**config.mk**
```make
export PLATFORM = asap7
export DESIGN_NAME = compute_clock_sequencer
export DESIGN_NICKNAME = d
export VERILOG_FILES = /design/src/rtl/compute_clock_sequencer_pkg.sv /design/src/rtl/compute_clock_sequencer_stats.sv /design/src/rtl/compute_clock_sequencer.sv
export SDC_FILE = /design/constraint.sdc
export NUM_CORES = 1
export LEC_CHECK = 0
export BUFFER_PORTS_ARGS = -buffer_cell BUFx2_ASAP7_75t_R
export CORE_MARGIN = 1
export CORE_UTILIZATION = 58
export CORNER = BC
export DETAILED_ROUTE_END_ITERATION = 12
export PLACE_DENSITY = 0.86
export SLEW_MARGIN = 20
export SYNTH_ARGS = -nofsm -noshare
export SYNTH_HDL_FRONTEND = slang
export SYNTH_SLANG_ARGS = --single-unit
```
**constraint.sdc**
```tcl
# times in ps, capacitances in fF
create_clock -name clock -period 385 [get_ports clock]
set_input_delay 77 -clock clock [delete_from_list [all_inputs] [get_ports clock]]
set_output_delay 77 -clock clock [all_outputs]
set_load 1 [all_outputs]
```
**src/rtl/compute_clock_sequencer_pkg.sv**
```systemverilog
// Shared types for the compute clock sequencer: FSM states, completion status codes, default drain length.
package compute_clock_sequencer_pkg;

  typedef enum logic [2:0] {
    ST_IDLE      = 3'd0,
    ST_WAIT_LOCK = 3'd1,
    ST_RUN       = 3'd2,
    ST_DRAIN     = 3'd3,
    ST_REPORT    = 3'd4
  } seq_state_t;

  localparam logic [1:0] STATUS_COMPLETE  = 2'b00;
  localparam logic [1:0] STATUS_HALTED    = 2'b01;
  localparam logic [1:0] STATUS_ABORTED   = 2'b10;
  localparam logic [1:0] STATUS_LOCK_LOST = 2'b11;

  localparam int DRAIN_CYCLES_DEFAULT = 4;

endpackage

```
**src/rtl/compute_clock_sequencer_stats.sv**
```systemverilog
// Saturating event counter: adds one per cycle while inc is high and holds at all-ones.
// Single-cycle update latency; never backpressures its source.
module clock_stats_counter #(
  parameter int W = 32
) (
  input  logic         clock,
  input  logic         reset,
  input  logic         inc,
  output logic [W-1:0] count
);

  always_ff @(posedge clock or posedge reset) begin
    if (reset) begin
      count <= '0;
    end else if (inc && (count != {W{1'b1}})) begin
      count <= count + W'(1);
    end
  end

endmodule

```
**src/rtl/compute_clock_sequencer.sv**
```systemverilog
// Runs the compute clock for N cycles once lock is present, stopping early on halt/abort/lock loss.
// Enable rises one cycle after accept; done_valid follows DRAIN_CYCLES after the enable drops.
// Requests are refused (req_ready low) while busy. Optional stats via COMPUTE_CLOCK_STATS_EN.
module compute_clock_sequencer
  import compute_clock_sequencer_pkg::*;
#(
  parameter int CNT_W        = 32,
  parameter int DRAIN_CYCLES = DRAIN_CYCLES_DEFAULT
) (
  input  logic             clock,
  input  logic             reset,
  input  logic             locked,
  input  logic             req_valid,
  output logic             req_ready,
  input  logic [CNT_W-1:0] req_cycles,
  input  logic             halt,
  input  logic             abort,
  output logic             compute_clock_en,
  output logic             busy,
  output logic             done_valid,
  output logic [CNT_W-1:0] done_cycles,
  output logic [1:0]       done_status
`ifdef COMPUTE_CLOCK_STATS_EN
  ,
  output logic [63:0]      stat_total_cycles,
  output logic [31:0]      stat_runs
`endif
);

  seq_state_t       state, state_next;
  logic [1:0]       status_q, status_next;
  logic [CNT_W-1:0] target_q;
  logic [CNT_W-1:0] exec_cnt;
  logic [CNT_W-1:0] exec_inc;
  logic [7:0]       drain_cnt;
  logic             accept;

  assign req_ready  = (state == ST_IDLE);
  assign busy       = (state != ST_IDLE);
  assign done_valid = (state == ST_REPORT);
  assign accept     = req_valid && req_ready;
  assign exec_inc   = exec_cnt + CNT_W'(1);

  always_comb begin
    state_next  = state;
    status_next = status_q;
    unique case (state)
      ST_IDLE: begin
        if (accept) begin
          status_next = STATUS_COMPLETE;
          if (req_cycles == '0)  state_next = ST_REPORT;
          else if (locked)       state_next = ST_RUN;
          else                   state_next = ST_WAIT_LOCK;
        end
      end
      ST_WAIT_LOCK: begin
        if (abort) begin
          state_next  = ST_REPORT;
          status_next = STATUS_ABORTED;
        end else if (locked) begin
          state_next = ST_RUN;
        end
      end
      ST_RUN: begin
        // Exit conditions see the count including this cycle, in priority order.
        if (!locked) begin
          state_next  = ST_DRAIN;
          status_next = STATUS_LOCK_LOST;
        end else if (abort) begin
          state_next  = ST_DRAIN;
          status_next = STATUS_ABORTED;
        end else if (halt) begin
          state_next  = ST_DRAIN;
          status_next = STATUS_HALTED;
        end else if (exec_inc == target_q) begin
          state_next  = ST_DRAIN;
          status_next = STATUS_COMPLETE;
        end
      end
      ST_DRAIN: begin
        if (drain_cnt == 8'(DRAIN_CYCLES - 1)) state_next = ST_REPORT;
      end
      ST_REPORT: state_next = ST_IDLE;
      default:   state_next = ST_IDLE;
    endcase
  end

  always_ff @(posedge clock or posedge reset) begin
    if (reset) begin
      state            <= ST_IDLE;
      status_q         <= STATUS_COMPLETE;
      compute_clock_en <= 1'b0;
    end else begin
      state            <= state_next;
      status_q         <= status_next;
      compute_clock_en <= (state_next == ST_RUN);
    end
  end

  always_ff @(posedge clock or posedge reset) begin
    if (reset) begin
      target_q    <= '0;
      exec_cnt    <= '0;
      drain_cnt   <= '0;
      done_cycles <= '0;
      done_status <= STATUS_COMPLETE;
    end else begin
      if (accept) begin
        target_q  <= req_cycles;
        exec_cnt  <= '0;
        drain_cnt <= '0;
      end
      if (state == ST_RUN)   exec_cnt  <= exec_inc;
      if (state == ST_DRAIN) drain_cnt <= drain_cnt + 8'd1;
      // A zero-length request reports straight from IDLE, before exec_cnt is cleared.
      if (state_next == ST_REPORT) begin
        done_cycles <= (state == ST_IDLE) ? '0 : exec_cnt;
        done_status <= status_next;
      end
    end
  end

`ifdef COMPUTE_CLOCK_STATS_EN
  clock_stats_counter #(.W(64)) u_stat_total (
    .clock (clock),
    .reset (reset),
    .inc   (compute_clock_en),
    .count (stat_total_cycles)
  );

  clock_stats_counter #(.W(32)) u_stat_runs (
    .clock (clock),
    .reset (reset),
    .inc   (done_valid),
    .count (stat_runs)
  );
`endif

endmodule
```
# == Yosys cells after proc, flatten, opt, wreduce, memory -nomap -nowiden ==
# Index checks and enable logic that the tools add are counted.
# Widths: inputs -> output; s select.
# totals
register_bits,112
out_inout_bits,38
# op_classes
reduce_logical,6
n_mux,23
eq_ne,8
n_addsub,2
# ops
op,count
$mux 32,3
$add 32x1->32 const B,1
$eq 32x32->1,1
$logic_not 32->1,1
$mux 3,9
$mux 8,2
$mux 2,7
$pmux 3 s4,1
$eq 3x2->1 const B,3
$add 8x1->8 const B,1
$eq 8x2->1 const B,1
$eq 3x3->1 const B,2
$pmux 2 s3,1
$reduce_bool 2->1,2
$eq 3x1->1 const B,1
$logic_not 3->1,1
$reduce_bool 3->1,1
$logic_and 1x1->1,1

# == Longest topological paths before layout ==
# Gate-level depths: netlist of the first run.
# depth
depth_word,8
ltp_mapped,12
mapped_depth_nobuf,9

# == Worst setup path after synthesis of the first run ==
# OpenSTA, ideal clock, no wires.
# synth_path
path_kind,reg-to-reg
startpoint,reg exec_cnt[3]
endpoint,reg compute_clock_en
synth_period_minus_slack_ps,314.9
n_path_buf,1
setup_slack_ps,70.1
stages_incl_launch_ff,11
arrival_ps,309.0
setup_ps,5.9
t_required_ps,379.1
path_cell_list,DFFASRHQNx1 -> OR5x1 -> OR3x1 -> BUFx2 -> OR3x1 -> XNOR2x2 -> XNOR2x2 -> AND5x2 -> AND5x2 -> OAI21x1 -> OA211x2
# synth_via
elab_chain_len,8
# synth_rtl
element,line,text
start: declaration,compute_clock_sequencer.sv:33,logic [CNT_W-1:0] exec_cnt;
start signal: assignment,compute_clock_sequencer.sv:113,if (state == ST_RUN) exec_cnt <= exec_inc;
$add 32x1->32,compute_clock_sequencer.sv:42,assign exec_inc = exec_cnt + CNT_W'(1);
$eq 32x32->1,compute_clock_sequencer.sv:75,end else if (exec_inc == target_q) begin
$mux 3,compute_clock_sequencer.sv:75,
$mux 3,compute_clock_sequencer.sv:72,end else if (halt) begin
$mux 3,compute_clock_sequencer.sv:69,end else if (abort) begin
$mux 3,compute_clock_sequencer.sv:66,if (!locked) begin
$pmux 3 s4,compute_clock_sequencer.sv:47,unique case (state)
$eq 3x2->1,compute_clock_sequencer.sv:96,compute_clock_en <= (state_next == ST_RUN);
end signal: assignment,compute_clock_sequencer.sv:96,
end: declaration,compute_clock_sequencer.sv:18,"output logic compute_clock_en,"
# Every way passes these cells.
# A chain may end at the register's enable or synchronous reset.

# == Worst setup path in the final report of the first run ==
# layout_path
startpoint,reg exec_cnt[6]
endpoint,reg compute_clock_en
# Same word-level chain as after synthesis.

==> results of run 1 <==
[critical path: cells and delay by family, from the launching register on]
family	cells	cell delay (ps)
AO/OA/AOI/OAI	2	45
XOR/XNOR	2	47
flip-flops	1	61
AND/OR/NAND/NOR	5	189
[layer usage]
| layer | track usage | up-vias | wire [um] |
|---|---|---|---|
| M5 | 0.0267 | 0 | 44 |
| M1 | - | 2531 | - |
| M3 | 0.204 | 521 | 937 |
| M6 | 0 | 0 | 0 |
| M2 | 0.255 | 3687 | 681 |
| M4 | 0.0263 | 42 | 243 |
| M7 | 0 | - | 0 |
[per-stage QoR]
step / std cells / cell area, um2
floorplan: 782 / 102
global placement: 922 / 108
detailed placement: 922 / 108
CTS: 938 / 110
global route: 938 / 110
finish: 938 / 110
[report_power, final]
part	internal, uW	total, uW	leakage (uW)	switching, uW
clock network	100	248	0.00147	147
logic	427	872	0.0404	445
registers	518	648	0.0121	130
[layout make-up]
class                   instances  area, um2  share of cell area
well taps                      94       2.74              0.0249
clock inverters                 5      0.437             0.00397
clock buffers                  11       1.39              0.0126
inverters                      66       2.90              0.0263
multi-input cells             446       48.2               0.437
flip-flops and latches        112       42.5               0.386
tie cells                     112       4.90              0.0445
repair buffers                 92       7.13              0.0647
[kinds of logic (layout without fill, tap and decap cells)]
logic type / Yosys count / after routing / share of synthesized area
AOI/OAI and AO/OA: 187 / 187 / 0.210
other: 1 / 112 / 0.000450
xor gates and xnor gates: 42 / 42 / 0.0696
DFF: 112 / 112 / 0.437
buffers and inverters: 112 / 174 / 0.0677
and+or+nand+nor: 217 / 217 / 0.215
[final timing paths]
kind                       slack [ps]  cells past startpoint          endpoint           start
max                                35                      9  compute_clock_en     exec_cnt[6]
min                                38                      3       target_q[1]   req_cycles[1]
max reg2reg                        35                      9  compute_clock_en     exec_cnt[6]
min reg2reg                        38                      1    done_cycles[7]  done_cycles[7]
max in group asynchronous         252                      3      target_q[21]           reset
min in group asynchronous          53                      2    done_cycles[7]           reset
[sequential cells by signal, indices dropped and copies added, names as in the netlist]
register and count:
drain_cnt 8, target_q 32, status_q 2, done_cycles 32, state 3, exec_cnt 32, compute_clock_en 1, done_status 2
[cell usage in the layout (no fill, tap or decap), types with 3 or more instances in the layout]
master and n:
BUFx3_ASAP7_75t_R 14, INVx1_ASAP7_75t_R 65, OAI21x1_ASAP7_75t_R 69, OR2x2_ASAP7_75t_R 16
OR5x1_ASAP7_75t_R 8, XNOR2x2_ASAP7_75t_R 29, BUFx2_ASAP7_75t_R 75, OA211x2_ASAP7_75t_R 3
OR4x1_ASAP7_75t_R 24, NOR2x1_ASAP7_75t_R 10, NAND2x1_ASAP7_75t_R 41, DFFASRHQNx1_ASAP7_75t_R 112
OR3x1_ASAP7_75t_R 72, AOI21x1_ASAP7_75t_R 7, NOR3x1_ASAP7_75t_R 9, OA21x2_ASAP7_75t_R 54
AND2x2_ASAP7_75t_R 9, AO21x1_ASAP7_75t_R 40, TIEHIx1_ASAP7_75t_R 112, XOR2x2_ASAP7_75t_R 11
AND4x1_ASAP7_75t_R 8, BUFx6f_ASAP7_75t_R 3, BUFx4_ASAP7_75t_R 9, AND3x1_ASAP7_75t_R 12
AO32x1_ASAP7_75t_R 5
==> run metrics, run 1 <==
number of setup violations in the final report=0; overflow left after global routing=0; post-synthesis instance area=97.2 um2; worst min path class=in -> reg; Fmax=2.85 GHz; Synth async-reset ratio=1.00; arrival time of the worst setup path=396 ps; initial core utilization=0.593; number of buffers inserted during clock tree synthesis=9; Rel. slew slack=0.340; cells along the critical path=OR4x1, OR3x1, OR3x1, XNOR2x2, XNOR2x2, AND5x2, AND5x2, OAI21x1, OA211x2; post-synthesis instance total=671; overall via count from detail_route=6781; Clock H-tree levels=3; post-layout net count=877; total design power=1770 uW; minimum period implied by the final worst setup slack=350 ps; power density over the cells=16100 nW/um2; Final Hold Viols=0; width of the die=14.9 um; distinct cell type count of the synthesized netlist=36; Worst-Margin Slew=211 ps; top cell type by total area after synthesis=DFFASRHQNx1_ASAP7_75t_R; standard-cell rows=47; root cell of the clock tree=BUFx4_ASAP7_75t_R; fraction of post-synthesis cell area in the top cell type by area=0.437; category of the critical setup timing path=reg -> reg; leakage power figure=0.0540 uW; cell types with the highest counts after synthesis=DFFASRHQNx1_ASAP7_75t_R, OR3x1_ASAP7_75t_R, OAI21x1_ASAP7_75t_R, INVx1_ASAP7_75t_R, OA21x2_ASAP7_75t_R; setup repair after global routing missed its margin=false; worst skew pair latency=51 ps; average cell area after synthesis=0.145 um2; number of buffers inserted by port buffering=75; dominant cells by area after synthesis=DFFASRHQNx1_ASAP7_75t_R, OAI21x1_ASAP7_75t_R, OR3x1_ASAP7_75t_R, OA21x2_ASAP7_75t_R, XNOR2x2_ASAP7_75t_R; Worst Slack Setup Final=34.5 ps; fraction of the cycle the final worst path needs=0.910; Setup Fix Bufs, Post-CTS=0; relative area change from synthesis to final layout=13.3%; per-cell via count in the routed design=7.23; maximum clock skew at final layout=4.65 ps; GRT Resource Usage Total=0.104; total number of clock tree sinks=112; total die area=223 um2; primary flip-flop cell chosen by synthesis mapping=DFFASRHQNx1_ASAP7_75t_R; maximum fanout count along the critical path=9; Antenna Violating Nets Remaining=0; largest incremental delay on the critical path=61 ps; number of inserted diodes=0; sequential area share after synthesis=0.437; detailed-route wire length=1910 um; worst setup timing slack at the placement stage=42.0 ps; Initial DRT Pass Iterations=4; final HPWL from detailed placement=1470 um; synthesis warning total=1; maximum VDD drop=5440 uV; # fillers=835; slowest cell on the critical path=DFFASRHQNx1_ASAP7_75t_R; Hold Slack=37.7 ps; core box area=164 um2; clock transition at the registers of the reported paths=23 ps; fraction of final layout cells sized beyond drive strength 1=0.283; Routed WL per cell=2.03 um; CP endpoint kind=flop; number of buffers inserted by hold repair at cts=0; global-route wire length before repair=3060 um; post-route setup TNS=0 ps; maxcap violations=0; post-synthesis sequential element count=112; result of the run=completed; ports placed on the boundary=76; required time of the critical path=431 ps; gpl congestion=0.605; most frequent cell after synthesis=DFFASRHQNx1_ASAP7_75t_R; drt initial violations=261; CTS-repair resized insts=0; number of global-route vias before repair=6185; max-slew violation count=0; maximum number of pins on one net before global-route repair=49; die span in y=14.9 um; Util after Layout=0.672; CTS tree=built; kind of launch point of the worst setup path=flop; Max Buffers Root-to-Sink=2; post-detailed-route DRC marker count=0
(Power assumes the default switching activity.)
==> run 2, diff against run 1 <==
- clock period: 385 -> 340 ps (I/O delays scaled with it)
==> run 2 against run 1 <==
Wire length increased by 1.9%. Worst hold slack got worse by 8.5 ps. Critical path type unchanged. First-iteration DRC count decreased by 17%. Core utilization increased by 0.82 points.
==> run metrics, run 2 (same netlist as run 1, synthesis figures left out) <==
GRT Resource Usage Total=0.107 (+0.00253); fraction of final layout cells sized beyond drive strength 1=0.297 (+0.0133); largest registers=done_cycles x32, exec_cnt x32, target_q x32; arrival time of the worst setup path=364 ps (-32 ps); final HPWL from detailed placement=1530 um (+4.2%); Setup Fix Bufs, Post-CTS=0 (unchanged); root cell of the clock tree=BUFx4_ASAP7_75t_R; worst min path class=in -> reg; clock transition at the registers of the reported paths=23 ps (about the same); Initial DRT Pass Iterations=4 (unchanged); minimum period implied by the final worst setup slack=317 ps (-33.5 ps); category of the critical setup timing path=reg -> reg; CTS tree=built; Routed WL per cell=2.04 um (+0.23%); number of buffers inserted by hold repair at cts=0 (unchanged); maximum clock skew at final layout=4.00 ps (-0.649 ps); Antenna Violating Nets Remaining=0 (unchanged); maximum number of pins on one net before global-route repair=52 (+6.1%); number of buffers inserted during clock tree synthesis=9 (unchanged); gpl congestion=0.625 (+3.3%); overall via count from detail_route=6984 (+3.0%); die span in y=14.9 um (unchanged); CP endpoint kind=flop; fraction of the cycle the final worst path needs=0.932 (+0.0218); Clock H-tree levels=3 (unchanged); Final Hold Viols=0 (unchanged); number of buffers inserted by port buffering=75 (unchanged); overflow left after global routing=0 (unchanged); Rel. slew slack=0.617 (+0.277); Max Buffers Root-to-Sink=2 (unchanged); global-route wire length before repair=3140 um (+2.4%); ports placed on the boundary=76 (unchanged); largest incremental delay on the critical path=46 ps (-15 ps); maximum VDD drop=5580 uV (+2.6%); number of global-route vias before repair=6439 (+4.1%); maximum fanout count along the critical path=8 (-1); number of setup violations in the final report=0 (unchanged); commonest non-fill, non-tap cells in the layout=DFFASRHQNx1_ASAP7_75t_R, TIEHIx1_ASAP7_75t_R, BUFx2_ASAP7_75t_R; core box area=164 um2 (unchanged); CTS-repair resized insts=0 (unchanged); kind of launch point of the worst setup path=flop; post-layout net count=893 (+1.8%); drt initial violations=217 (-17%); total die area=223 um2 (unchanged); setup repair after global routing missed its margin=false; initial core utilization=0.593 (unchanged); Fmax=3.16 GHz (+11%); Placement Cell Area=110 um2 (+1.3%); Worst-Margin Slew=122 ps (-88.8 ps); max-slew violation count=0 (unchanged); leakage power figure=0.0562 uW (+4.0%); worst skew pair latency=51 ps (about the same); cells along the critical path=OR5x1, BUFx3, OR3x1, AND3x1, OR5x1, AOI211x1, AND5x2, AND5x2, OAI21x1, OA211x2; # fillers=833 (-0.24%); number of inserted diodes=0 (unchanged); slowest cell on the critical path=DFFASRHQNx1_ASAP7_75t_R; power density over the cells=18000 nW/um2 (+12%); post-route setup TNS=0 ps (unchanged); relative area change from synthesis to final layout=14.7%; post-detailed-route DRC marker count=0 (unchanged); total number of clock tree sinks=112 (unchanged); maxcap violations=0 (unchanged); Util after Layout=0.681 (+0.00819); per-cell via count in the routed design=7.32 (+1.3%); width of the die=14.9 um (unchanged); required time of the critical path=387 ps (-44 ps); standard-cell rows=47 (unchanged); detailed-route wire length=1940 um (+1.9%); final instance area=111 um2 (+1.2%); result of the run=completed
[run 2: changes by cell type in the layout (fill, tap and decap cells not counted)]
| cell | previous run | this run |
|---|---|---|
| INVx5_ASAP7_75t_R | 2 | 0 |
| BUFx3_ASAP7_75t_R | 14 | 30 |
| INVx4_ASAP7_75t_R | 1 | 2 |
| BUFx12_ASAP7_75t_R | 2 | 0 |
| BUFx8_ASAP7_75t_R | 0 | 3 |
[run 2: worst max-delay path, delay by kind of cell, from the launching register on]
family          cells  cell delay (ps)
simple gates        6              189
compound gates      3               52
flops               1               46
buf+inv             1               25
[run 2: final timing paths]
path                       slack [ps]                to  cells after the start             from
setup / recovery                   23  compute_clock_en                     10      exec_cnt[4]
setup reg to reg                   23  compute_clock_en                     10      exec_cnt[4]
max in group asynchronous         225      exec_cnt[29]                      3            reset
hold reg to reg                    38   done_cycles[14]                      1  done_cycles[14]
min in group asynchronous          31    done_cycles[6]                      2            reset
hold / removal                     29       target_q[1]                      3    req_cycles[1]
[run 2: stage by stage]
step           worst slack (ps)  hold slack (ps)  power, uW  instances
2_1_floorplan              25.1             36.9       1590        782
3_3_place_gp               31.8             37.9       1710        938
3_5_place_dp               28.6             38.2       1740        938
4_1_cts                    24.3             28.3       2000        954
5_1_grt                    16.8             26.3       2070        954
6_report                   23.0             29.2       2000        954
[run 2: layer usage]
metal | routed length (um) | track usage | vias to the layer above | part of all wire
M1 | - | - | 2562 | -
M4 | 226 | 0.0254 | 56 | 0.12
M2 | 706 | 0.255 | 3816 | 0.36
M3 | 948 | 0.210 | 550 | 0.49
M6 | 0 | 0 | 0 | 0
M5 | 62 | 0.0340 | 0 | 0.032
M7 | 0 | 0 | - | 0
[run 2: area by class of cell]
| type | instances | area (um2) | share of cell area |
|---|---|---|---|
| Multi-Input combinational cell | 446 | 48.2 | 0.432 |
| Clock inverter | 4 | 0.321 | 0.00288 |
| Clock buffer | 12 | 1.44 | 0.0129 |
| Timing Repair Buffer | 108 | 8.53 | 0.0765 |
| Sequential cell | 112 | 42.5 | 0.381 |
| Tie cell | 112 | 4.90 | 0.0440 |
| Inverter | 66 | 2.90 | 0.0260 |
| Tap cell | 94 | 2.74 | 0.0246 |
[run 2: report_power, final]
part | internal [uW] | leakage [uW] | total, uW | switching, uW
clock network | 110 | 0.00137 | 273 | 163
logic | 491 | 0.0427 | 1000 | 512
registers | 586 | 0.0121 | 727 | 141
total | 1190 | 0.0562 | 2000 | 816
